Note: the PDK is modified. The flow below ran on IHP SG13G2 with a modified .lib file, in which the cells' delays, pin capacitances and power were randomly rescaled. The results are therefore not those of the original IHP SG13G2. The other PDK files (.lef, .gds, wire RC) are unchanged.

==> src/rtl/oclib_bc_word_arbiter_pkg.sv <==
// Shared types for the BC word-channel arbiter.
package oclib_pkg;

   // Transaction phases: pick a requester, push its command, await the reply, hand it back.
   typedef enum logic [1:0] {
      StIdle   = 2'd0,
      StSend   = 2'd1,
      StWait   = 2'd2,
      StReturn = 2'd3
   } oclib_bc_word_arb_state_e;

   localparam logic [7:0] DropCountMax = 8'hFF;

endpackage

==> src/rtl/oclib_bc_word_arbiter_if.sv <==
// Requester and converter-side word channels of the BC word arbiter.
// The slave modport is the arbiter's view; master is the surrounding clients and converter.
interface oclib_bc_word_arbiter_if #(
   parameter int unsigned NumReq    = 4,
   parameter int unsigned WordWidth = 64
);

   logic [NumReq-1:0][WordWidth-1:0] reqData;
   logic [NumReq-1:0]                reqValid;
   logic [NumReq-1:0]                reqReady;
   logic [WordWidth-1:0]             rspData;
   logic [NumReq-1:0]                rspValid;
   logic [NumReq-1:0]                rspReady;
   logic [WordWidth-1:0]             cmdOutData;
   logic                             cmdOutValid;
   logic                             cmdOutReady;
   logic [WordWidth-1:0]             rspInData;
   logic                             rspInValid;
   logic                             rspInReady;

   modport slave (
      input  reqData, reqValid, rspReady, cmdOutReady, rspInData, rspInValid,
      output reqReady, rspData, rspValid, cmdOutData, cmdOutValid, rspInReady
   );

   modport master (
      output reqData, reqValid, rspReady, cmdOutReady, rspInData, rspInValid,
      input  reqReady, rspData, rspValid, cmdOutData, cmdOutValid, rspInReady
   );

endinterface

==> src/rtl/oclib_bc_word_arbiter_arb_rr.sv <==
// Combinational round-robin picker: first set request bit after lastGrant, wrapping.
module oclib_arb_rr #(
   parameter int unsigned NumReq = 4
) (
   input  logic [NumReq-1:0]         request,
   input  logic [$clog2(NumReq)-1:0] lastGrant,
   output logic [$clog2(NumReq)-1:0] winner,
   output logic                      hit
);

   localparam int unsigned GrantW = $clog2(NumReq);

   logic [GrantW-1:0] idx;

   // Scan lastGrant+1 .. lastGrant+NumReq; lastGrant itself is checked last.
   always_comb begin
      winner = '0;
      hit    = 1'b0;
      idx    = '0;
      for (int k = 1; k <= int'(NumReq); k++) begin
         idx = GrantW'((int'(lastGrant) + k) % int'(NumReq));
         if (!hit && request[idx]) begin
            hit    = 1'b1;
            winner = idx;
         end
      end
   end

endmodule

==> src/rtl/oclib_bc_word_arbiter.sv <==
// Round-robin transaction arbiter sharing one BC word channel among NumReq clients.
// Optional WAIT timeout: define OCLIB_BC_WORD_ARBITER_TIMEOUT_EN.
module oclib_bc_word_arbiter
   import oclib_pkg::*;
#(
   parameter int unsigned NumReq        = 4,
   parameter int unsigned WordWidth     = 64,
   parameter int unsigned TimeoutCycles = 1024
) (
   input  logic                      clock,
   input  logic                      reset,
   oclib_bc_word_arbiter_if.slave    bus,
   output logic [$clog2(NumReq)-1:0] grant,
   output logic                      busy,
   output logic [7:0]                dropCount
);

   localparam int unsigned GrantW = $clog2(NumReq);

   oclib_bc_word_arb_state_e stateQ, stateD;
   logic [GrantW-1:0]        grantQ, lastGrantQ, winner;
   logic                     hit;
   logic [WordWidth-1:0]     rspRegQ;
   logic [7:0]               dropQ;
   logic                     rspAccept, retDone, stray, timeoutHit;

   oclib_arb_rr #(
      .NumReq (NumReq)
   ) uArbRr (
      .request   (bus.reqValid),
      .lastGrant (lastGrantQ),
      .winner    (winner),
      .hit       (hit)
   );

   assign rspAccept = (stateQ == StWait) && bus.rspInValid;
   assign retDone   = (stateQ == StReturn) && bus.rspReady[grantQ];
   // Outside WAIT every offered response word is swallowed and counted.
   assign stray     = (stateQ != StWait) && bus.rspInValid;

`ifdef OCLIB_BC_WORD_ARBITER_TIMEOUT_EN
   logic [31:0] waitCntQ;

   assign timeoutHit = (stateQ == StWait) && !bus.rspInValid &&
                       (waitCntQ == TimeoutCycles - 32'd1);

   // Count cycles spent in WAIT; cleared whenever WAIT is left or not occupied.
   always_ff @(posedge clock or negedge reset) begin
      if (!reset) begin
         waitCntQ <= '0;
      end else if ((stateQ == StWait) && (stateD == StWait)) begin
         waitCntQ <= waitCntQ + 32'd1;
      end else begin
         waitCntQ <= '0;
      end
   end
`else
   assign timeoutHit = 1'b0;
`endif

   // State register.
   always_ff @(posedge clock or negedge reset) begin
      if (!reset) begin
         stateQ <= StIdle;
      end else begin
         stateQ <= stateD;
      end
   end

   // Next-state logic.
   always_comb begin
      stateD = stateQ;
      unique case (stateQ)
         StIdle:   if (hit) stateD = StSend;
         StSend:   if (bus.cmdOutReady) stateD = StWait;
         StWait:   if (rspAccept || timeoutHit) stateD = StReturn;
         StReturn: if (retDone) stateD = StIdle;
         default:  stateD = StIdle;
      endcase
   end

   // Handshake outputs; only the granted requester ever sees a ready or valid.
   always_comb begin
      bus.reqReady    = '0;
      bus.rspValid    = '0;
      bus.cmdOutValid = 1'b0;
      bus.cmdOutData  = '0;
      // Held low while reset is asserted so every ready output reads 0 in reset.
      bus.rspInReady  = reset;
      busy            = (stateQ != StIdle);
      case (stateQ)
         StSend: begin
            bus.cmdOutValid      = 1'b1;
            bus.cmdOutData       = bus.reqData[grantQ];
            bus.reqReady[grantQ] = bus.cmdOutReady;
         end
         StReturn: bus.rspValid[grantQ] = 1'b1;
         default: ;
      endcase
   end

   // Grant bookkeeping: winner latched in IDLE, lastGrant advanced on delivery.
   always_ff @(posedge clock or negedge reset) begin
      if (!reset) begin
         grantQ     <= '0;
         lastGrantQ <= GrantW'(NumReq - 1);
      end else begin
         if ((stateQ == StIdle) && hit) grantQ <= winner;
         if (retDone) lastGrantQ <= grantQ;
      end
   end

   // Response register, loaded only in WAIT so rspData holds through RETURN.
   always_ff @(posedge clock or negedge reset) begin
      if (!reset) begin
         rspRegQ <= '0;
      end else if (rspAccept) begin
         rspRegQ <= bus.rspInData;
      end else if (timeoutHit) begin
         rspRegQ <= '1;
      end
   end

   // Saturating stray-response counter.
   always_ff @(posedge clock or negedge reset) begin
      if (!reset) begin
         dropQ <= '0;
      end else if (stray && (dropQ != DropCountMax)) begin
         dropQ <= dropQ + 8'd1;
      end
   end

   assign bus.rspData = rspRegQ;
   assign grant       = grantQ;
   assign dropCount   = dropQ;

endmodule

==> src/flat_wrapper.sv <==
// flat-port wrapper written by rule: the top's interface ports become plain ports
module oclib_bc_word_arbiter_flat import oclib_pkg::*;
#(
   parameter int unsigned NumReq        = 4,
   parameter int unsigned WordWidth     = 64,
   parameter int unsigned TimeoutCycles = 1024
)
  (clock, reset, grant, busy, dropCount, bus_reqData, bus_reqValid, bus_rspReady, bus_cmdOutReady, bus_rspInData, bus_rspInValid, bus_reqReady, bus_rspData, bus_rspValid, bus_cmdOutData, bus_cmdOutValid, bus_rspInReady);
  oclib_bc_word_arbiter_if #(.NumReq(NumReq), .WordWidth(WordWidth)) bus_i ();
  input  logic clock;
  input  logic reset;
  output logic [$clog2(NumReq)-1:0] grant;
  output logic busy;
  output logic [7:0] dropCount;
  input wire logic [$bits(bus_i.reqData)-1:0] bus_reqData;
  input wire logic [$bits(bus_i.reqValid)-1:0] bus_reqValid;
  input wire logic [$bits(bus_i.rspReady)-1:0] bus_rspReady;
  input wire logic [$bits(bus_i.cmdOutReady)-1:0] bus_cmdOutReady;
  input wire logic [$bits(bus_i.rspInData)-1:0] bus_rspInData;
  input wire logic [$bits(bus_i.rspInValid)-1:0] bus_rspInValid;
  output wire logic [$bits(bus_i.reqReady)-1:0] bus_reqReady;
  output wire logic [$bits(bus_i.rspData)-1:0] bus_rspData;
  output wire logic [$bits(bus_i.rspValid)-1:0] bus_rspValid;
  output wire logic [$bits(bus_i.cmdOutData)-1:0] bus_cmdOutData;
  output wire logic [$bits(bus_i.cmdOutValid)-1:0] bus_cmdOutValid;
  output wire logic [$bits(bus_i.rspInReady)-1:0] bus_rspInReady;
  assign bus_i.reqData = bus_reqData;
  assign bus_i.reqValid = bus_reqValid;
  assign bus_i.rspReady = bus_rspReady;
  assign bus_i.cmdOutReady = bus_cmdOutReady;
  assign bus_i.rspInData = bus_rspInData;
  assign bus_i.rspInValid = bus_rspInValid;
  assign bus_reqReady = bus_i.reqReady;
  assign bus_rspData = bus_i.rspData;
  assign bus_rspValid = bus_i.rspValid;
  assign bus_cmdOutData = bus_i.cmdOutData;
  assign bus_cmdOutValid = bus_i.cmdOutValid;
  assign bus_rspInReady = bus_i.rspInReady;
  oclib_bc_word_arbiter #(.NumReq(NumReq), .WordWidth(WordWidth), .TimeoutCycles(TimeoutCycles)) u_core (.clock(clock), .reset(reset), .bus(bus_i), .grant(grant), .busy(busy), .dropCount(dropCount));
endmodule
==> config.mk <==
export PLATFORM = ihp-sg13g2
export DESIGN_NAME = oclib_bc_word_arbiter_flat
export DESIGN_NICKNAME = d
export VERILOG_FILES = /design/src/rtl/oclib_bc_word_arbiter_pkg.sv /design/src/rtl/oclib_bc_word_arbiter_if.sv /design/src/rtl/oclib_bc_word_arbiter_arb_rr.sv /design/src/rtl/oclib_bc_word_arbiter.sv /design/src/flat_wrapper.sv
export SDC_FILE = /design/constraint.sdc
export NUM_CORES = 1
export LEC_CHECK = 0
export ABC_AREA = 1
export BUFFER_PORTS_ARGS = -buffer_cell sg13g2_buf_4
export CORE_UTILIZATION = 43
export CTS_CLUSTER_SIZE = 5
export DETAILED_ROUTE_END_ITERATION = 16
export LIB_FILES = /design/modified/sg13g2_stdcell_typ_1p20V_25C.lib
export PLACE_DENSITY = 0.83
export SETUP_SLACK_MARGIN = 0.5
export SYNTH_ARGS = -nofsm -noshare
export SYNTH_HDL_FRONTEND = slang
export SYNTH_SLANG_ARGS = --single-unit
==> constraint.sdc <==
create_clock -name clock -period 1.7 [get_ports clock]
set_input_delay 0.085 -clock clock [delete_from_list [all_inputs] [get_ports clock]]
set_output_delay 0.085 -clock clock [all_outputs]
set_load 0.01 [all_outputs]
==> ihp-sg13g2_excerpts/config.mk <==
# Excerpt of ihp-sg13g2/config.mk
# A value set with ?= is a default, which the design's own settings replace.
export DONT_USE_CELLS += \
sg13g2_lgcp_1 \
sg13g2_sighold \
sg13g2_slgcp_1 \
sg13g2_dfrbp_2
export IO_PLACER_V ?= Metal2
export IO_PLACER_H ?= Metal3
export CORE_MARGIN ?= 17.5
export PLACE_DENSITY ?= 0.65
export MIN_ROUTING_LAYER    ?= Metal2
export MAX_ROUTING_LAYER    ?= Metal5
==> ihp-sg13g2_excerpts/tech.lef <==
# Excerpt of ihp-sg13g2/lef/sg13g2_tech.lef
LAYER Metal2
  TYPE ROUTING ;
  DIRECTION VERTICAL ;
  PITCH 0.48 ;
  WIDTH 0.20 ;
END Metal2
LAYER Metal3
  TYPE ROUTING ;
  DIRECTION HORIZONTAL ;
  PITCH 0.42 ;
  WIDTH 0.20 ;
END Metal3
LAYER Metal4
  TYPE ROUTING ;
  DIRECTION VERTICAL ;
  PITCH 0.48 ;
  WIDTH 0.20 ;
END Metal4
LAYER Metal5
  TYPE ROUTING ;
  DIRECTION HORIZONTAL ;
  PITCH 0.42 ;
  WIDTH 0.20 ;
END Metal5
# Excerpt of ihp-sg13g2/lef/sg13g2_stdcell.lef
SITE CoreSite
  CLASS CORE ;
  SIZE 0.48 BY 3.78 ;
END CoreSite
==> ihp-sg13g2_excerpts/setRC.tcl <==
# Excerpt of ihp-sg13g2/setRC.tcl
# kohm/um and pF/um, for estimates until the routed wires are extracted.
set_layer_rc -layer Metal2 -resistance 2.53519E-03 -capacitance 1.69121E-04
set_layer_rc -layer Metal3 -resistance 1.54329E-03 -capacitance 1.82832E-04
set_layer_rc -layer Metal4 -resistance 6.31424E-04 -capacitance 1.66454E-04
set_layer_rc -layer Metal5 -resistance 6.84051E-04 -capacitance 8.57431E-05
set_wire_rc -signal -resistance 2.07259E-03 -capacitance 1.73072E-04
set_wire_rc -clock -resistance 2.48603E-03 -capacitance 1.44812E-04
==> ihp-sg13g2_excerpts/modified/cells.lib <==
/* Modified .lib (not the original IHP SG13G2 values) */
/* Excerpt of the modified library that the flow read. Cells: for some kinds of gate, the type with
   the most instances after synthesis (run 1). It also covers part of the worst setup path after
   synthesis (run 1). Some of that path's arcs have their delay table, with only the index points
   near the path's slews and loads. Where several tables fit an arc's edges, the slowest sets its
   delay; tables that set no delay on this path are left out. The other tables are samples, cut to
   their first index points. Everything else is left out. */
/* /design/modified/sg13g2_stdcell_typ_1p20V_25C.lib (modified) */
library (sg13g2_stdcell_typ_1p20V_25C) {
  delay_model : table_lookup;
  capacitive_load_unit (1,pf);
  leakage_power_unit : "1pW";
  time_unit : "1ns";
  voltage_unit : "1V";
  input_threshold_pct_fall : 50;
  input_threshold_pct_rise : 50;
  nom_voltage : 1.2;
  output_threshold_pct_fall : 50;
  output_threshold_pct_rise : 50;
  slew_lower_threshold_pct_fall : 20;
  slew_lower_threshold_pct_rise : 20;
  slew_upper_threshold_pct_fall : 80;
  slew_upper_threshold_pct_rise : 80;
  power_lut_template (POWER_7x7ds1) {
    variable_1 : input_transition_time;
    variable_2 : total_output_net_capacitance;
  }
  lu_table_template (TIMING_DELAY_7x7ds1) {
    variable_1 : input_net_transition;
    variable_2 : total_output_net_capacitance;
  }
  power_lut_template (passive_POWER_7x1ds1) {
    variable_1 : input_transition_time;
  }
  cell (sg13g2_a21oi_1) {
    area : 9.072;
    cell_leakage_power : 137.372;
    pin (Y) {
      direction : "output";
      function : "!((A1*A2)+B1)";
      timing () {
        related_pin : "A1";
        timing_sense : negative_unate;
        timing_type : combinational;
        cell_rise (TIMING_DELAY_7x7ds1) {
          index_1 ("0.0186, 0.0966, 0.174");
          index_2 ("0.001, 0.0234, 0.039");
          values ( \
            "0.0759945, 0.289499, 0.435352", \
            "0.117689, 0.342082, 0.488623", \
            "0.140513, 0.386292, 0.534697" \
          );
        }
      }
    }
    pin (A1) {
      direction : "input";
      capacitance : 0.00313448;
      rise_capacitance : 0.00310536;
      fall_capacitance : 0.0031636;
    }
    pin (A2) {
      direction : "input";
      capacitance : 0.00317147;
      rise_capacitance : 0.00321965;
      fall_capacitance : 0.00312329;
    }
    pin (B1) {
      direction : "input";
      capacitance : 0.00299342;
      rise_capacitance : 0.00306675;
      fall_capacitance : 0.0029201;
    }
  }
  cell (sg13g2_and2_1) {
    area : 9.072;
    cell_leakage_power : 132.106;
    pin (X) {
      direction : "output";
      function : "(A*B)";
      timing () {
        related_pin : "A";
        timing_sense : positive_unate;
        timing_type : combinational;
        cell_rise (TIMING_DELAY_7x7ds1) {
          index_1 ("0.0186, 0.0966, 0.174");
          index_2 ("0.001, 0.0234");
          values ( \
            "0.0841978, 0.171554", \
            "0.125079, 0.213671", \
            "0.151906, 0.241548" \
          );
        }
      }
    }
    pin (A) {
      direction : "input";
      capacitance : 0.00272054;
      rise_capacitance : 0.00272248;
      fall_capacitance : 0.00271859;
    }
    pin (B) {
      direction : "input";
      capacitance : 0.00271365;
      rise_capacitance : 0.00277077;
      fall_capacitance : 0.00265653;
    }
  }
  cell (sg13g2_buf_1) {
    area : 7.2576;
    cell_leakage_power : 111.42;
    pin (X) {
      direction : "output";
      function : "A";
    }
    pin (A) {
      direction : "input";
      capacitance : 0.00282924;
      rise_capacitance : 0.00286591;
      fall_capacitance : 0.00279256;
    }
  }
  cell (sg13g2_buf_8) {
    area : 23.5872;
    pin (X) {
      direction : "output";
      function : "A";
      timing () {
        related_pin : "A";
        timing_sense : positive_unate;
        timing_type : combinational;
        cell_rise (TIMING_DELAY_7x7ds1) {
          index_1 ("0.0186, 0.0966");
          index_2 ("0.001, 0.1872");
          values ( \
            "0.0569878, 0.131285", \
            "0.0955521, 0.171049" \
          );
        }
      }
    }
    pin (A) {
      direction : "input";
      capacitance : 0.0107072;
      rise_capacitance : 0.0108861;
      fall_capacitance : 0.0105284;
    }
  }
  cell (sg13g2_dfrbpq_1) {
    area : 48.9888;
    cell_leakage_power : 929.139;
    pin (Q) {
      direction : "output";
      function : "IQ";
      timing () {
        related_pin : "CLK";
        timing_sense : non_unate;
        timing_type : rising_edge;
        cell_rise (TIMING_DELAY_7x7ds1) {
          index_1 ("0.0186, 0.0966");
          index_2 ("0.001, 0.0234, 0.039");
          values ( \
            "0.217274, 0.307963, 0.368172", \
            "0.269497, 0.360986, 0.421356" \
          );
        }
      }
    }
    pin (CLK) {
      direction : "input";
      capacitance : 0.00354519;
      rise_capacitance : 0.00380077;
      fall_capacitance : 0.00324701;
      internal_power () {
        rise_power (passive_POWER_7x1ds1) {
          index_1 ("0.0186, 0.0966");
          values ( \
            "0.0173435, 0.016737" \
          );
        }
      }
    }
    pin (D) {
      direction : "input";
      capacitance : 0.00181711;
      rise_capacitance : 0.0018042;
      fall_capacitance : 0.00183004;
    }
    pin (RESET_B) {
      direction : "input";
      capacitance : 0.00651092;
      rise_capacitance : 0.00652364;
      fall_capacitance : 0.00650033;
    }
    ff (IQ,IQN) {
      clear : "RESET_B'";
      clocked_on : "CLK";
      next_state : "D";
    }
  }
  cell (sg13g2_inv_1) {
    area : 5.4432;
    cell_leakage_power : 57.3329;
    pin (Y) {
      direction : "output";
      function : "!(A)";
      timing () {
        related_pin : "A";
        timing_sense : negative_unate;
        timing_type : combinational;
        cell_rise (TIMING_DELAY_7x7ds1) {
          index_1 ("0.0186, 0.0966, 0.174");
          index_2 ("0.001, 0.0234");
          values ( \
            "0.0326979, 0.134986", \
            "0.0633351, 0.202533", \
            "0.0786403, 0.256038" \
          );
        }
      }
    }
    pin (A) {
      direction : "input";
      capacitance : 0.00266673;
      rise_capacitance : 0.00271486;
      fall_capacitance : 0.00261861;
    }
  }
  cell (sg13g2_mux2_1) {
    area : 18.144;
    cell_leakage_power : 475.434;
    pin (X) {
      direction : "output";
      function : "(!S*A0)+(S*A1)";
      timing () {
        related_pin : "A0";
        timing_sense : positive_unate;
        timing_type : combinational;
        cell_rise (TIMING_DELAY_7x7ds1) {
          index_1 ("0.0186, 0.0966, 0.174");
          index_2 ("0.001, 0.0234, 0.039");
          values ( \
            "0.0909821, 0.172309, 0.223429", \
            "0.13188, 0.213591, 0.264821", \
            "0.159711, 0.24245, 0.293845" \
          );
        }
      }
      internal_power () {
        related_pin : "S";
        rise_power (POWER_7x7ds1) {
          index_1 ("0.0186, 0.0966, 0.174");
          index_2 ("0.001, 0.0234, 0.039");
          values ( \
            "0.0119813, 0.0124837, 0.01252", \
            "0.0118608, 0.0123377, 0.0124148", \
            "0.0118196, 0.012203, 0.0122844" \
          );
        }
      }
    }
    pin (A0) {
      direction : "input";
      capacitance : 0.00308641;
      rise_capacitance : 0.00313354;
      fall_capacitance : 0.00303927;
    }
    pin (A1) {
      direction : "input";
      capacitance : 0.00320192;
      rise_capacitance : 0.00324886;
      fall_capacitance : 0.00315498;
    }
    pin (S) {
      direction : "input";
      capacitance : 0.00560584;
      rise_capacitance : 0.00565721;
      fall_capacitance : 0.00555447;
    }
  }
  cell (sg13g2_nand2_1) {
    area : 7.2576;
    cell_leakage_power : 100.745;
    pin (Y) {
      direction : "output";
      function : "!(A*B)";
    }
    pin (A) {
      direction : "input";
      capacitance : 0.00349198;
      rise_capacitance : 0.00354244;
      fall_capacitance : 0.00344151;
    }
    pin (B) {
      direction : "input";
      capacitance : 0.00360353;
      rise_capacitance : 0.0037462;
      fall_capacitance : 0.00346084;
    }
  }
  cell (sg13g2_nand2_2) {
    area : 10.8864;
    pin (Y) {
      direction : "output";
      function : "!(A*B)";
      timing () {
        related_pin : "A";
        timing_sense : negative_unate;
        timing_type : combinational;
        cell_fall (TIMING_DELAY_7x7ds1) {
          index_1 ("0.0966, 0.174");
          index_2 ("0.001, 0.0468, 0.078");
          values ( \
            "0.0807826, 0.282009, 0.393737", \
            "0.100363, 0.341699, 0.460281" \
          );
        }
      }
    }
    pin (A) {
      direction : "input";
      capacitance : 0.00676586;
      rise_capacitance : 0.00687791;
      fall_capacitance : 0.00665383;
    }
    pin (B) {
      direction : "input";
      capacitance : 0.00691289;
      rise_capacitance : 0.0072023;
      fall_capacitance : 0.00662348;
    }
  }
  cell (sg13g2_nor2_1) {
    area : 7.2576;
    cell_leakage_power : 97.0205;
    pin (Y) {
      direction : "output";
      function : "!(A+B)";
    }
    pin (A) {
      direction : "input";
      capacitance : 0.00270621;
      rise_capacitance : 0.00268084;
      fall_capacitance : 0.00273157;
    }
    pin (B) {
      direction : "input";
      capacitance : 0.00259796;
      rise_capacitance : 0.00266357;
      fall_capacitance : 0.00253235;
    }
  }
  cell (sg13g2_nor2b_2) {
    area : 12.7008;
    pin (Y) {
      direction : "output";
      function : "!(A+!B_N)";
      timing () {
        related_pin : "A";
        timing_sense : negative_unate;
        timing_type : combinational;
        cell_rise (TIMING_DELAY_7x7ds1) {
          index_1 ("0.174, 0.3294");
          index_2 ("0.001, 0.0468");
          values ( \
            "0.09564, 0.365524", \
            "0.118035, 0.455179" \
          );
        }
      }
    }
    pin (A) {
      direction : "input";
      capacitance : 0.00504777;
      rise_capacitance : 0.0051869;
      fall_capacitance : 0.00490864;
    }
    pin (B_N) {
      direction : "input";
      capacitance : 0.00238562;
      rise_capacitance : 0.00242527;
      fall_capacitance : 0.00234597;
    }
  }
  cell (sg13g2_o21ai_1) {
    area : 9.072;
    cell_leakage_power : 154.501;
    pin (Y) {
      direction : "output";
      function : "!((A1+A2)*B1)";
      timing () {
        related_pin : "A1";
        timing_sense : negative_unate;
        timing_type : combinational;
        cell_rise (TIMING_DELAY_7x7ds1) {
          index_1 ("0.0186, 0.0966, 0.174");
          index_2 ("0.001, 0.0234");
          values ( \
            "0.0715204, 0.239281", \
            "0.102023, 0.273954", \
            "0.121856, 0.303629" \
          );
        }
      }
      internal_power () {
        related_pin : "B1";
        rise_power (POWER_7x7ds1) {
          index_1 ("0.0186, 0.0966, 0.174");
          index_2 ("0.001, 0.0234, 0.039");
          values ( \
            "0.00267552, 0.00348686, 0.00347482", \
            "0.00243322, 0.00311398, 0.00317555", \
            "0.00266747, 0.00288545, 0.00310087" \
          );
        }
      }
    }
    pin (A1) {
      direction : "input";
      capacitance : 0.00323669;
      rise_capacitance : 0.00332561;
      fall_capacitance : 0.00314776;
    }
    pin (A2) {
      direction : "input";
      capacitance : 0.00320698;
      rise_capacitance : 0.00338644;
      fall_capacitance : 0.00302751;
    }
    pin (B1) {
      direction : "input";
      capacitance : 0.00308124;
      rise_capacitance : 0.00316764;
      fall_capacitance : 0.00299485;
    }
  }
  cell (sg13g2_or2_1) {
    area : 9.072;
    cell_leakage_power : 198.768;
    pin (X) {
      direction : "output";
      function : "(A+B)";
      timing () {
        related_pin : "B";
        timing_sense : positive_unate;
        timing_type : combinational;
        cell_rise (TIMING_DELAY_7x7ds1) {
          index_1 ("0.0966, 0.174, 0.3294");
          index_2 ("0.001, 0.0234");
          values ( \
            "0.085501, 0.15116", \
            "0.106715, 0.173208", \
            "0.136048, 0.205976" \
          );
        }
      }
    }
    pin (A) {
      direction : "input";
      capacitance : 0.00202437;
      rise_capacitance : 0.00201663;
      fall_capacitance : 0.00203212;
    }
    pin (B) {
      direction : "input";
      capacitance : 0.00188364;
      rise_capacitance : 0.00192615;
      fall_capacitance : 0.00184112;
    }
  }
  cell (sg13g2_xnor2_1) {
    area : 14.5152;
    cell_leakage_power : 251.249;
    pin (Y) {
      direction : "output";
      function : "!(A^B)";
      timing () {
        related_pin : "B";
        timing_sense : positive_unate;
        timing_type : combinational;
        when : "A";
        cell_rise (TIMING_DELAY_7x7ds1) {
          index_1 ("0.0186, 0.0966, 0.174");
          index_2 ("0.001, 0.0234");
          values ( \
            "0.0864513, 0.171318", \
            "0.12742, 0.214201", \
            "0.154532, 0.242448" \
          );
        }
      }
    }
    pin (A) {
      direction : "input";
      capacitance : 0.00494718;
      rise_capacitance : 0.00497638;
      fall_capacitance : 0.00491797;
    }
    pin (B) {
      direction : "input";
      capacitance : 0.00447771;
      rise_capacitance : 0.00449646;
      fall_capacitance : 0.00445897;
    }
  }
}
# results with the modified .lib
## Word-level counts from Yosys, hierarchy flattened

Index checks and enable logic that the tools add are counted.

| storage, ports and cells | value |
|---|---|
| bits in registers | 78 |
| input port bits | 332 |
| output and inout port bits | 149 |
| word-level logic and storage cells | 73 |

| operators by class | value |
|---|---|
| add/sub/neg operators | 5 |
| order comparisons | 6 |
| eq/ne operators | 9 |
| muxes and demuxes | 32 |
| bitwise operators | 1 |
| reductions and logical operators | 15 |

Operator list:

| cell | number |
|---|---|
| 64-bit two-way mux | 3 |
| 64-bit binary-select mux with 2-bit select | 1 |
| 2-bit two-way mux | 8 |
| 2-bit by 3-bit less-than comparator with 1-bit output, second input constant | 5 |
| 1-bit two-way mux | 11 |
| 1-bit binary-select mux with 2-bit select | 5 |
| 1-bit logical AND | 9 |
| 8-bit by 1-bit adder with 8-bit output, second input constant | 1 |
| 4-bit two-way mux | 2 |
| 8-bit != test, second input constant | 1 |
| 2-bit case mux with 4 select lines | 1 |
| 2-bit by 1-bit != test with 1-bit output, second input constant | 3 |
| 2-bit by 1-bit adder with 2-bit output, second input constant | 2 |
| 2-bit adder, second input constant | 2 |
| 4-bit bitwise AND | 1 |
| 2-bit equality test, second input constant | 2 |
| 2-bit != test, second input constant | 2 |
| 4-bit AND reduction | 1 |
| 1-bit logical NOT | 3 |
| 1-bit demux with 2-bit select | 1 |
| 2-bit by 1-bit equality test with 1-bit output, second input constant | 1 |
| 2-bit by 1-bit greater-or-equal comparator with 1-bit output, second input constant | 1 |
| 2-bit logical NOT | 1 |
| 2-bit nonzero test | 1 |

## Logic depth before layout (Yosys ltp)

Gate-level depths: netlist (run 1).

| logic depth | value |
|---|---|
| depth after elaboration | 15 |
| depth in mapped cells | 9 |

## Modules after synthesis

From an unflattened synthesis (run 1), not the netlist that was laid out.

| second synthesis, totals | value |
|---|---|
| cells, all modules | 835 |
| area, all modules | 10,403.8 um2 |

By module, submodules not included:

| module | times used | cells each | area an instance (um2) |
|---|---|---|---|
| oclib_bc_word_arbiter | 1 | 791 | 10,022.7 |
| oclib_arb_rr | 1 | 44 | 381.0 |

## Least setup slack after synthesis (run 1)

No wires, ideal clock.

| path | value |
|---|---|
| kind | reg-to-reg |
| from | register u_core.dropQ[0] (netlist: u_core.dropCount[0]) |
| to | register u_core.dropQ[0] (netlist: u_core.dropCount[0]) |
| arrival time | 1,415 ps |
| required time | 1,513 ps |
| setup slack | 98 ps |
| cell stages (with the launch flop) | 8 |
| buffers on the path | 1 |
| clock period less this slack | 1,602 ps |
| path through | dfrbpq_1 > nand3_1 > nor2b_2 > nand2_2 > nor3_2 > or2_1 > buf_8 > xnor2_1 |

| between the ends | value |
|---|---|
| cells in the longest elaborated chain, start to end | 2 |

RTL lines:

| item | RTL line | text |
|---|---|---|
| start: declaration | oclib_bc_word_arbiter.sv:24 | `logic [7:0] dropQ;` |
| start signal: assignment | oclib_bc_word_arbiter.sv:129 | `dropQ <= dropQ + 8'd1;` |
| branches (longest 2 deep; another with 8-bit by 1-bit adder with 8-bit output) | - |  |

Parallel ways; which one is timed is not known.
A chain may end at the register's enable or synchronous reset.

## Worst setup path after layout (run 1)

| path | value |
|---|---|
| from | register u_core.dropQ[2] (netlist: u_core.dropCount[2]) |
| to | register u_core.dropQ[6] (netlist: u_core.dropCount[6]) |

Same word-level chain as after synthesis.

## The excerpt's cells in the synthesized netlist (run 1)

Instances and area:

| library cell | number | total area (um2) |
|---|---|---|
| o21ai_1 | 220 | 1,995.8 |
| inv_1 | 210 | 1,143.1 |
| nand2_1 | 144 | 1,045.1 |
| dfrbpq_1 | 78 | 3,821.1 |
| mux2_1 | 64 | 1,161.2 |
| buf_1 | 30 | 217.7 |
| nor2_1 | 22 | 159.7 |
| or2_1 | 7 | 63.5 |
| xnor2_1 | 5 | 72.6 |
| nand2_2 | 3 | 32.7 |
| a21oi_1 | 2 | 18.1 |
| buf_8 | 1 | 23.6 |
| nor2b_2 | 1 | 12.7 |
| and2_1 | 1 | 9.1 |
| other types (12) | 32 | 332.0 |
| all cells | 820 | 10,108.0 |

## Slew, load and delay along the worst setup path after synthesis (run 1)

No wires, ideal clock.

| launch | value |
|---|---|
| kind | reg-to-reg |
| launch clock arrival | 0.0000 ns |

Arc by arc:

| library cell | pins | transitions | input transition (ns) | load (pF) | arc delay (ns) | output arrival (ns) |
|---|---|---|---|---|---|---|
| dfrbpq_1 | CLK->Q | rise->rise | 0.0000 | 0.0273 | 0.3102 | 0.3102 |
| nand3_1 | B->Y | rise->fall | 0.1648 | 0.0094 | 0.2536 | 0.5638 |
| nor2b_2 | A->Y | fall->rise | 0.1931 | 0.0114 | 0.1614 | 0.7252 |
| nand2_2 | A->Y | rise->fall | 0.1409 | 0.0126 | 0.1490 | 0.8742 |
| nor3_2 | C->Y | fall->rise | 0.1147 | 0.0155 | 0.2193 | 1.0935 |
| or2_1 | B->X | rise->rise | 0.2213 | 0.0109 | 0.1455 | 1.2389 |
| buf_8 | A->X | rise->rise | 0.0587 | 0.0180 | 0.0837 | 1.3226 |
| xnor2_1 | B->Y | rise->rise | 0.0249 | 0.0018 | 0.0928 | 1.4155 |

| at the end point | value |
|---|---|
| arrival time | 1.4155 ns |
| required time | 1.5133 ns |
| setup slack | 0.0978 ns |

# results with the modified .lib
==> results by group, run 1 <==
Outcome
  • Status: complete, but fails checks
  • Failing checks: negative hold slack, max-fanout violations, negative setup slack

Critical path
  • CP Launch Type: flip-flop
  • Crit-path slowest cell: dfrbpq_2
  • Setup Crit Path Kind: reg -> reg
  • Crit end category: flip-flop
  • Crit-path cells: nand3_1 -> nor2b_2 -> nand2_2 -> buf_1 -> nor3_2 -> nand2_2 -> nor2_2 -> nor2_2
  • Crit path max fanout: 2
  • CP peak stage delay: 0.29 ns
  • CP bufs+invs: 1
  • Worst Path Arrival: 2.23 ns
  • Required @ worst endpoint: 1.85 ns
  • Crit path max-delay family: simple AND/OR/NAND/NOR gates

Power and ir drop
  • Clock power share: 12.8%
  • Power Dens Cells: slightly above 800 nW/µm²
  • Total design power: 18.36 mW
  • Flop pwr share: 35.2%
  • Sw Share: 34.06%
  • Proportion of power drawn by combinational gates: 52.0%
  • Lkg Pwr: approximately 500 nW
  • Internal: 12.11 mW
  • NetSw: between 6 and 7 mW
  • Worst vdd ir: about 13 mV

Flow run
  • Max-Cap Viols: 0

Place
  • Placed inst area: around 18,000 µm²
  • Port bufs: between 400 and 500
  • Placed cells: 1,345
  • Post-DP HPWL: 38.84 mm
  • Placer Congestion: 0.7413
  • Pre-CTS WS: 0.09000 ns

Timing
  • RSZ-0062 raised after global routing: yes
  • Fin. Hold Viols: 2
  • Final min period: 2.080 ns
  • Crit share post-route: 122.4%
  • Max-fanout violation count: 1
  • Achievable frequency: roughly 0.48 GHz
  • Endpoints failing setup: 78
  • Final setup margin: -0.3804 ns
  • WHS: -0.001537 ns
  • Headroom to the max-slew limit: 84.14%
  • Clock skew: 0.02461 ns
  • Worst-Margin Slew: 0.3977 ns
  • Slew Limit Fails: 0

Yosys
  • Compound-Gate Fraction of Synth Area: between 20% and 30%
  • Seq cells post-synth: a little under 80
  • Syn Nets: 1,152
  • Cells after synthesis: 820
  • Post-Syn Area: 10,110 µm²
  • Main flop type after synthesis: dfrbpq_1
  • Combinational family with the most area after synthesis: compound AO/OA/AOI/OAI gates
  • Yosys cell types: 26
  • Post-synthesis xor/xnor area fraction: 1.005%
  • Simple-Gate Fraction of Synth Area: between 10% and 20%
  • Synthesized area per cell: 12.33 µm²
  • Post-synthesis sequential area ratio: 37.80%
  • Multiplexer area fraction after synthesis: 11.49%
  • Warnings, synthesis: 1

Finish
  • Layout cell share with drive strength beyond 1: between 40 and 50%
  • Final #Nets: 1,838
  • # diodes: 0
  • Most frequent cells in the layout: buf_4, o21ai_1, inv_1
  • Area Growth Syn to Fin: 118.7%
  • Utilization after layout: 95.78%
  • Commonest non-fill, non-tap cell in the layout: buf_4
  • Design area: 22,100 µm²
  • Final non-filler cell total: roughly 1,500
  • Filler cell count: around 340

Worst hold path
  • Hold WC Path Type: in -> reg

Clock network
  • CTS sink count: 78
  • Clock-pin slew on the worst setup and hold paths: roughly 0.040 ns
  • CTS Buf Count: 17
  • Clk buf depth: 2
  • Clk root buf: buf_8
  • Worst-skew pair later-pin latency: approximately 0.35 ns
  • CTS tree: done
  • CTS H-tree lvls: 4

Detailed routing
  • Detail Route Metal3 WL: 28.56 mm
  • DRC: 0
  • DRT Metal2 WL: 29.25 mm
  • Initial DRT Pass Iterations: 5
  • DR iter-0 viols: 1,723
  • Vias: 10,200
  • Final ANT Viol Nets: 0
  • Vias per std cell: 6.715
  • Wire per inst: 46.83 µm
  • Metal4 routed WL: between 10 and 15 mm
  • Routed wire length: 71.14 mm

Global routing
  • First-pass GRT wire length: 81.08 mm
  • Largest net degree at the start of global routing: 17
  • Vias in the first global route: 8,613
  • GRT Total Usage: 21.50%
  • Initial antenna violation count: 0
  • GRT overflow: 0

Floorplan
  • N_taps: 0
  • Die Area: 35,460 µm²
  • I/O pins: roughly 480
  • Row count: 40
  • Initial Util: 43.80%
  • Core area: 23,080 µm²
  • Die height: 188.3 µm
  • Overall die width: 188.3 µm
[final cells by class]
type,instances,area [µm²],area share [%]
Timing Repair Buffer,713,11160,50.47
Sequential cell,78,3836,17.35
Clock buffer,19,767.5,3.472
Inverter,212,1207,5.458
Multi-Input combinational cell,484,5068,22.93
Clock inverter,13,70.76,0.3201
[layer usage]
| layer | part of all wire (%) | track usage, % | vias up |
|---|---|---|---|
| Metal5 | 0.51 | 0 | - |
| Metal2 | 41 | 52.83 | 4901 |
| Metal4 | 18 | 4.686 | 85 |
| Metal3 | 40 | 31.47 | 1234 |
| Metal1 | - | - | 3980 |
[final timing paths]
check                                  startpoint  slack, ns                endpoint  cells past startpoint
setup / recovery              u_core.dropCount[2]      -0.38     u_core.dropCount[6]                      8
hold / removal                  bus_rspInData[11]     -0.002  u_core.bus.rspData[11]                      2
setup reg to reg              u_core.dropCount[2]      -0.38     u_core.dropCount[6]                      8
hold reg to reg            u_core.bus.rspData[54]       0.45  u_core.bus.rspData[54]                      1
max in group asynchronous                   reset       0.93  u_core.bus.rspData[27]                      3
min in group asynchronous                   reset       0.01   u_core.bus.rspData[8]                      1
[power groups by stage]
stage	Combinational, mW	Clock [mW]	Sequential (mW)
after global placement	6.40	0	6.19
after detailed placement	6.46	0	6.26
after CTS	7.86	2.16	6.25
after global routing	9.81	2.42	6.48
after floorplan	3.07	0	6.29
final	9.54	2.35	6.47
[what timing repair did]
item / 4_1_cts / 5_1_grt
hold endpoints to repair: 54 / 6
hold buffers: 54 / 6
setup buffers: 49 / 33
setup endpoints to repair: 152 / 152
pin swaps: 62 / 57
gates resized for setup: 186 / 113
[cells by family (layout without fill, tap and decap cells)]
group,count (synthesis),count (layout)
flops,78,78
mux,64,64
buf+inv,258,957
xor+xnor,7,7
compound gates,223,223
simple gates,190,190
[synth_stat cells, types with 2 or more instances]
library cell    n  share of area [%]
a21oi_1         2               0.18
buf_1          30                2.2
buf_2          14                1.3
dfrbpq_1       78                 38
inv_1         210                 11
inv_2           2               0.14
mux2_1         64                 11
nand2_1       144                 10
nand2_2         3               0.32
nand2b_1        2               0.18
nor2_1         22                1.6
nor2b_1         3               0.27
nor3_2          2               0.32
o21ai_1       220                 20
or2_1           7               0.63
or3_1           2               0.25
xnor2_1         5               0.72
xor2_1          2               0.29
[through the flow]
step | hold WS, ns | TNS, ns
2_1_floorplan | 0.2198 | 0
3_3_place_gp | 0.3178 | 0
3_5_place_dp | 0.3195 | 0
4_1_cts | 0.0002056 | 0
5_1_grt | -0.01577 | -16.12
6_report | -0.001537 | -10.85
[registers in the layout, summed over array words and instances, names as in the netlist]
register	count
u_core.bus.rspData	64
u_core.lastGrantQ	2
u_core.stateQ	2
u_core.grant	2
u_core.dropCount	8
No activity file was read; power rests on OpenSTA's default activity.
==> inputs of run 2 (changes only) <==
--- a/config.mk
+++ b/config.mk
@@ -7,11 +7,13 @@
 export LEC_CHECK = 0
 export ABC_AREA = 1
 export BUFFER_PORTS_ARGS = -buffer_cell sg13g2_buf_4
-export CORE_UTILIZATION = 43
+export CELL_PAD_IN_SITES_DETAIL_PLACEMENT = 1
+export CELL_PAD_IN_SITES_GLOBAL_PLACEMENT = 2
+export CORE_UTILIZATION = 22
 export CTS_CLUSTER_SIZE = 5
 export DETAILED_ROUTE_END_ITERATION = 16
 export LIB_FILES = /design/modified/sg13g2_stdcell_typ_1p20V_25C.lib
-export PLACE_DENSITY = 0.83
+export PLACE_DENSITY_LB_ADDON = 0.1
 export SETUP_SLACK_MARGIN = 0.5
 export SYNTH_ARGS = -nofsm -noshare
 export SYNTH_HDL_FRONTEND = slang
# results with the modified .lib
==> results by group, run 2 (synthesis results as in run 1) <==
Outcome
  • Status: complete, but fails checks
  • Failing checks: max-fanout violations, negative setup slack

Place
  • Placed inst area: 17,840 µm²
  • Placed cells: around 1,400
  • Placer Congestion: 0.6400
  • Port bufs: 480
  • Post-DP HPWL: 40.85 mm
  • Pre-CTS WS: 0.1130 ns

Finish
  • Final #Nets: about 1,900
  • Most frequent cells in the layout: buf_4, o21ai_1, inv_1
  • Commonest non-fill, non-tap cell in the layout: buf_4
  • Utilization after layout: 49.47%
  • Largest register FFs: 64
  • Area Growth Syn to Fin: 121.8%
  • # diodes: 0
  • Layout cell share with drive strength beyond 1: between 40% and 50%
  • Design area: 22,420 µm²
  • Final non-filler cell total: 1,548

Floorplan
  • Overall die width: around 250 µm
  • I/O pins: between 400 and 500
  • Die height: 249.4 µm
  • Row count: 56
  • Die Area: 62,180 µm²
  • N_taps: 0
  • Initial Util: 22.31%
  • Core area: 45,320 µm²

Detailed routing
  • Vias per std cell: 4.950
  • DRT Metal2 WL: 27.46 mm
  • Final ANT Viol Nets: 0
  • DR iter-0 viols: 415
  • DRC: 0
  • Initial DRT Pass Iterations: 4
  • Detail Route Metal3 WL: approximately 22 mm
  • Routed wire length: about 50 mm
  • Vias: 7,663
  • Wire per inst: between 30 and 40 µm
  • Metal4 routed WL: 1.017 mm

Timing
  • Endpoints failing setup: 45
  • Final setup margin: -0.1105 ns
  • Clock skew: 0.007216 ns
  • Max-fanout violation count: 1
  • Slew Limit Fails: 0
  • Fin. Hold Viols: 0
  • Crit share post-route: 106.5%
  • Setup TNS: -1.332 ns
  • RSZ-0062 raised after global routing: yes
  • WHS: 0.1725 ns
  • Headroom to the max-slew limit: 87.67%
  • Final min period: 1.810 ns
  • Worst-Margin Slew: 0.3090 ns
  • Achievable frequency: 0.5523 GHz

Critical path
  • Crit end category: flip-flop
  • CP Launch Type: flip-flop
  • CP peak stage delay: around 0.3 ns
  • Crit-path slowest cell: dfrbpq_2
  • Worst Path Arrival: 1.97 ns
  • Required @ worst endpoint: 1.86 ns
  • Crit path max fanout: 4
  • Setup Crit Path Kind: reg -> reg
  • Crit-path cells: nor2_2 -> buf_2 -> buf_2 -> buf_2 -> buf_1 -> buf_1 -> buf_1 -> buf_2 -> nand2_2 -> o21ai_1 -> buf_1 -> o21ai_1 -> nand2_1 -> o21ai_1

Clock network
  • Worst-skew pair later-pin latency: 0.34 ns
  • Clock-pin slew on the worst setup and hold paths: 0.03 ns
  • Clk buf depth: 2
  • CTS H-tree lvls: 4
  • CTS Buf Count: 17
  • CTS sink count: 78
  • Clk root buf: buf_8
  • CTS tree: done

Flow run
  • Max-Cap Viols: 0

Worst hold path
  • Hold WC Path Type: in -> async

Power and ir drop
  • Total design power: between 15 and 20 mW
  • Lkg Pwr: 1610 nW
  • Power Dens Cells: 775.5 nW/µm²
  • Worst vdd ir: 22.52 mV

Global routing
  • First-pass GRT wire length: 70.83 mm
  • GRT overflow: 0
  • Initial antenna violation count: 0
  • Vias in the first global route: 8,578
  • Largest net degree at the start of global routing: 17
  • GRT Total Usage: 10.44%
[run 2: final timing paths]
check / slack, ns / startpoint / depth (start not counted) / end
worst min register to register: 0.44 / u_core.bus.rspData[50] / 1 / u_core.bus.rspData[50]
worst max register to register: -0.11 / u_core.grant[0] / 14 / u_core.lastGrantQ[1]
worst min-delay path: 0.17 / reset / 2 / u_core.dropCount[5]
max in group asynchronous: 1.12 / reset / 3 / u_core.dropCount[6]
min in group clock: 0.19 / bus_rspInValid / 5 / u_core.dropCount[3]
worst max-delay path: -0.11 / u_core.grant[0] / 14 / u_core.lastGrantQ[1]
[run 2: timing repair]
item / 4_1_cts / 5_1_grt
setup buffers: 69 / 20
gates resized for setup: 163 / 102
hold buffers: 65 / 0
setup endpoints to repair: 152 / 152
endpoints found under the hold margin: 67 / 0
pin swaps: 34 / 35
[run 2: cell type report]
| class | count | area (µm²) |
|---|---|---|
| inverter | 212 | 1203 |
| fill | 3146 | 22900 |
| clock buffer | 19 | 767.5 |
| multi-input combinational | 484 | 5051 |
| sequential | 78 | 3836 |
| timing repair buffer | 742 | 11490 |
| clock inverter | 13 | 70.76 |
[run 2: layer usage]
metal / global-route usage (%) / share of wire (%) / vias to the layer above
Metal5: 0 / 0 / -
Metal3: 16.55 / 43 / 88
Metal1: - / - / 4043
Metal4: 0 / 2.0 / 0
Metal2: 26.12 / 55 / 3532
[run 2: critical path, delay by kind of cell, from the launching register on]
kind | cells | cell delay (ns)
simple gates | 3 | 0.33
compound gates | 3 | 0.38
buf+inv | 8 | 0.62
flops | 1 | 0.30
[run 2: power by group]
part | total (mW) | switching (mW) | internal [mW]
registers | 6.21 | 0.385 | 5.82
clock network | 2.16 | 0.769 | 1.39
logic | 9.01 | 3.82 | 5.20
==> inputs of run 3 (changes only) <==
--- a/config.mk
+++ b/config.mk
@@ -9,12 +9,14 @@
 export BUFFER_PORTS_ARGS = -buffer_cell sg13g2_buf_4
 export CELL_PAD_IN_SITES_DETAIL_PLACEMENT = 1
 export CELL_PAD_IN_SITES_GLOBAL_PLACEMENT = 2
+export CORE_MARGIN = 20
 export CORE_UTILIZATION = 22
 export CTS_CLUSTER_SIZE = 5
 export DETAILED_ROUTE_END_ITERATION = 16
 export LIB_FILES = /design/modified/sg13g2_stdcell_typ_1p20V_25C.lib
-export PLACE_DENSITY_LB_ADDON = 0.1
+export PLACE_DENSITY = 0.82
 export SETUP_SLACK_MARGIN = 0.5
+export SLEW_MARGIN = 5
 export SYNTH_ARGS = -nofsm -noshare
 export SYNTH_HDL_FRONTEND = slang
 export SYNTH_SLANG_ARGS = --single-unit
# results with the modified .lib
==> results by group, run 3 (synthesis results as in run 1) <==
Floorplan
  • I/O pins: about 480
  • Overall die width: 254.4 µm
  • Die Area: between 60,000 and 70,000 µm²
  • N_taps: 0
  • Die height: 254.4 µm
  • Core area: about 45,000 µm²
  • Row count: 55
  • Initial Util: between 20% and 30%

Finish
  • Commonest non-fill, non-tap cell in the layout: buf_4
  • Final #Nets: around 1,800
  • Largest register FFs: 64
  • FF+latch area: 3834 µm²
  • Area occupied by multi-input gates: 5202 µm²
  • Final non-filler cell total: 1,519
  • Most frequent cells in the layout: buf_4, o21ai_1, inv_1
  • Utilization after layout: between 40% and 50%
  • Filler cell count: 3,092
  • Layout cell share with drive strength beyond 1: 49.64%
  • Area Growth Syn to Fin: 118.1%
  • # diodes: 0

Critical path
  • Crit path max fanout: 2
  • Worst Path Arrival: ~1.9 ns
  • CP Launch Type: flip-flop
  • Crit end category: flip-flop
  • Setup Crit Path Kind: reg -> reg
  • Required @ worst endpoint: roughly 1.9 ns

Global routing
  • Vias in the first global route: 8,452
  • Initial antenna violation count: 0
  • GRT Total Usage: 10.91%
  • Largest net degree at the start of global routing: 17
  • First-pass GRT wire length: 75.99 mm
  • GRT overflow: 0

Power and ir drop
  • Total design power: 17.60 mW
  • Power Dens Cells: 798.3 nW/µm²
  • Worst vdd ir: 7.794 mV
  • Lkg Pwr: roughly 1600 nW

Timing
  • Max-fanout violation count: 1
  • Slew Limit Fails: 0
  • Fin. Hold Viols: 0
  • Worst-Margin Slew: 0.3125 ns
  • Final min period: between 1.5 and 2 ns
  • Headroom to the max-slew limit: slightly below 90%
  • WHS: between 0.02 and 0.025 ns
  • Final setup margin: -0.03340 ns
  • Achievable frequency: 0.5769 GHz
  • Setup TNS: -0.03576 ns
  • Crit share post-route: 102.0%
  • RSZ-0062 raised after global routing: yes
  • Clock skew: ~0.009 ns
  • Endpoints failing setup: 2

Clock network
  • CTS Buf Count: 17
  • CTS H-tree lvls: 4
  • Clock-pin slew on the worst setup and hold paths: 0.03 ns
  • Clk root buf: buf_8
  • CTS tree: done
  • CTS sink count: 78
  • Worst-skew pair later-pin latency: between 0.3 and 0.4 ns
  • Clk buf depth: 2

Place
  • Port bufs: 480
  • Post-DP HPWL: 41.91 mm
  • Placer Congestion: approximately 0.64
  • Placed cells: 1,354

Detailed routing
  • Initial DRT Pass Iterations: 4
  • Final ANT Viol Nets: 0
  • Wire per inst: 36.45 µm
  • Vias: ~8,000
  • Routed wire length: 55.37 mm
  • Vias per std cell: 5.256
  • DRC: 0
  • DR iter-0 viols: 462

Outcome
  • Status: complete, but fails checks
  • Failing checks: max-fanout violations, negative setup slack

Worst hold path
  • Hold WC Path Type: in -> reg

Flow run
  • Max-Cap Viols: 0
[run 3: changes by cell type in the layout (fill, tap and decap cells not counted), moves of 4 or more]
cell and delta:
nand2_2 +42, buf_4 +4, buf_8 -8, nand2_1 -42
buf_2 -11, buf_1 -8, buf_16 -5
[run 3: metrics by stage]
step / instance area (µm²) / setup WS, ns
floorplan: 10370 / 0.1348
global placement: 17570 / 0.1290
detailed placement: 17570 / 0.05071
CTS: 21180 / 0.001284
global route: 22050 / -0.1521
finish: 22050 / -0.03340
[run 3: worst paths after layout]
path | endpoint | start | depth (start not counted) | slack, ns
setup / recovery | u_core.dropCount[6] | u_core.dropCount[0] | 8 | -0.03
hold / removal | u_core.bus.rspData[37] | bus_rspInData[37] | 2 | 0.02
setup reg to reg | u_core.dropCount[6] | u_core.dropCount[0] | 8 | -0.03
hold reg to reg | u_core.bus.rspData[61] | u_core.bus.rspData[61] | 1 | 0.44
max in group asynchronous | u_core.bus.rspData[53] | reset | 4 | 0.69
min in group asynchronous | u_core.bus.rspData[31] | reset | 2 | 0.39
[run 3: worst max-delay path, stage by stage, from the launching register on]
cell and delay, ns:
dfrbpq_2 0.26, nand3_1 0.24, nor2b_2 0.20, nand2_2 0.16
nor3_2 0.21, buf_2 0.14, nand2_2 0.11, nor2_2 0.12
nor2_2 0.10
[run 3: what timing repair did]
item / in CTS / in global routing
setup buffers: 52 / 17
pin swaps: 53 / 63
hold buffers: 63 / 1
endpoints found under the setup margin: 151 / 152
resized for setup: 228 / 108
endpoints found under the hold margin: 63 / 1
[run 3: routing by layer]
layer,routed length [µm],up-vias,global-route usage [%]
Metal1,-,3982,-
Metal2,30310,3837,28.14
Metal3,23310,159,16.28
Metal4,1730,6,0.5887
Metal5,16,-,0
[run 3: cell type report]
class                      count  area share, %
clock buffer                  19          3.481
clock inverter                13         0.3210
timing repair buffer         713          49.71
inverter                     212          5.498
multi-input combinational    484          23.60
sequential                    78          17.39
[run 3: power by group]
group / internal (mW) / switching (mW)
clock network: 1.40 / 0.839
logic: 5.08 / 4.00
registers: 5.82 / 0.467
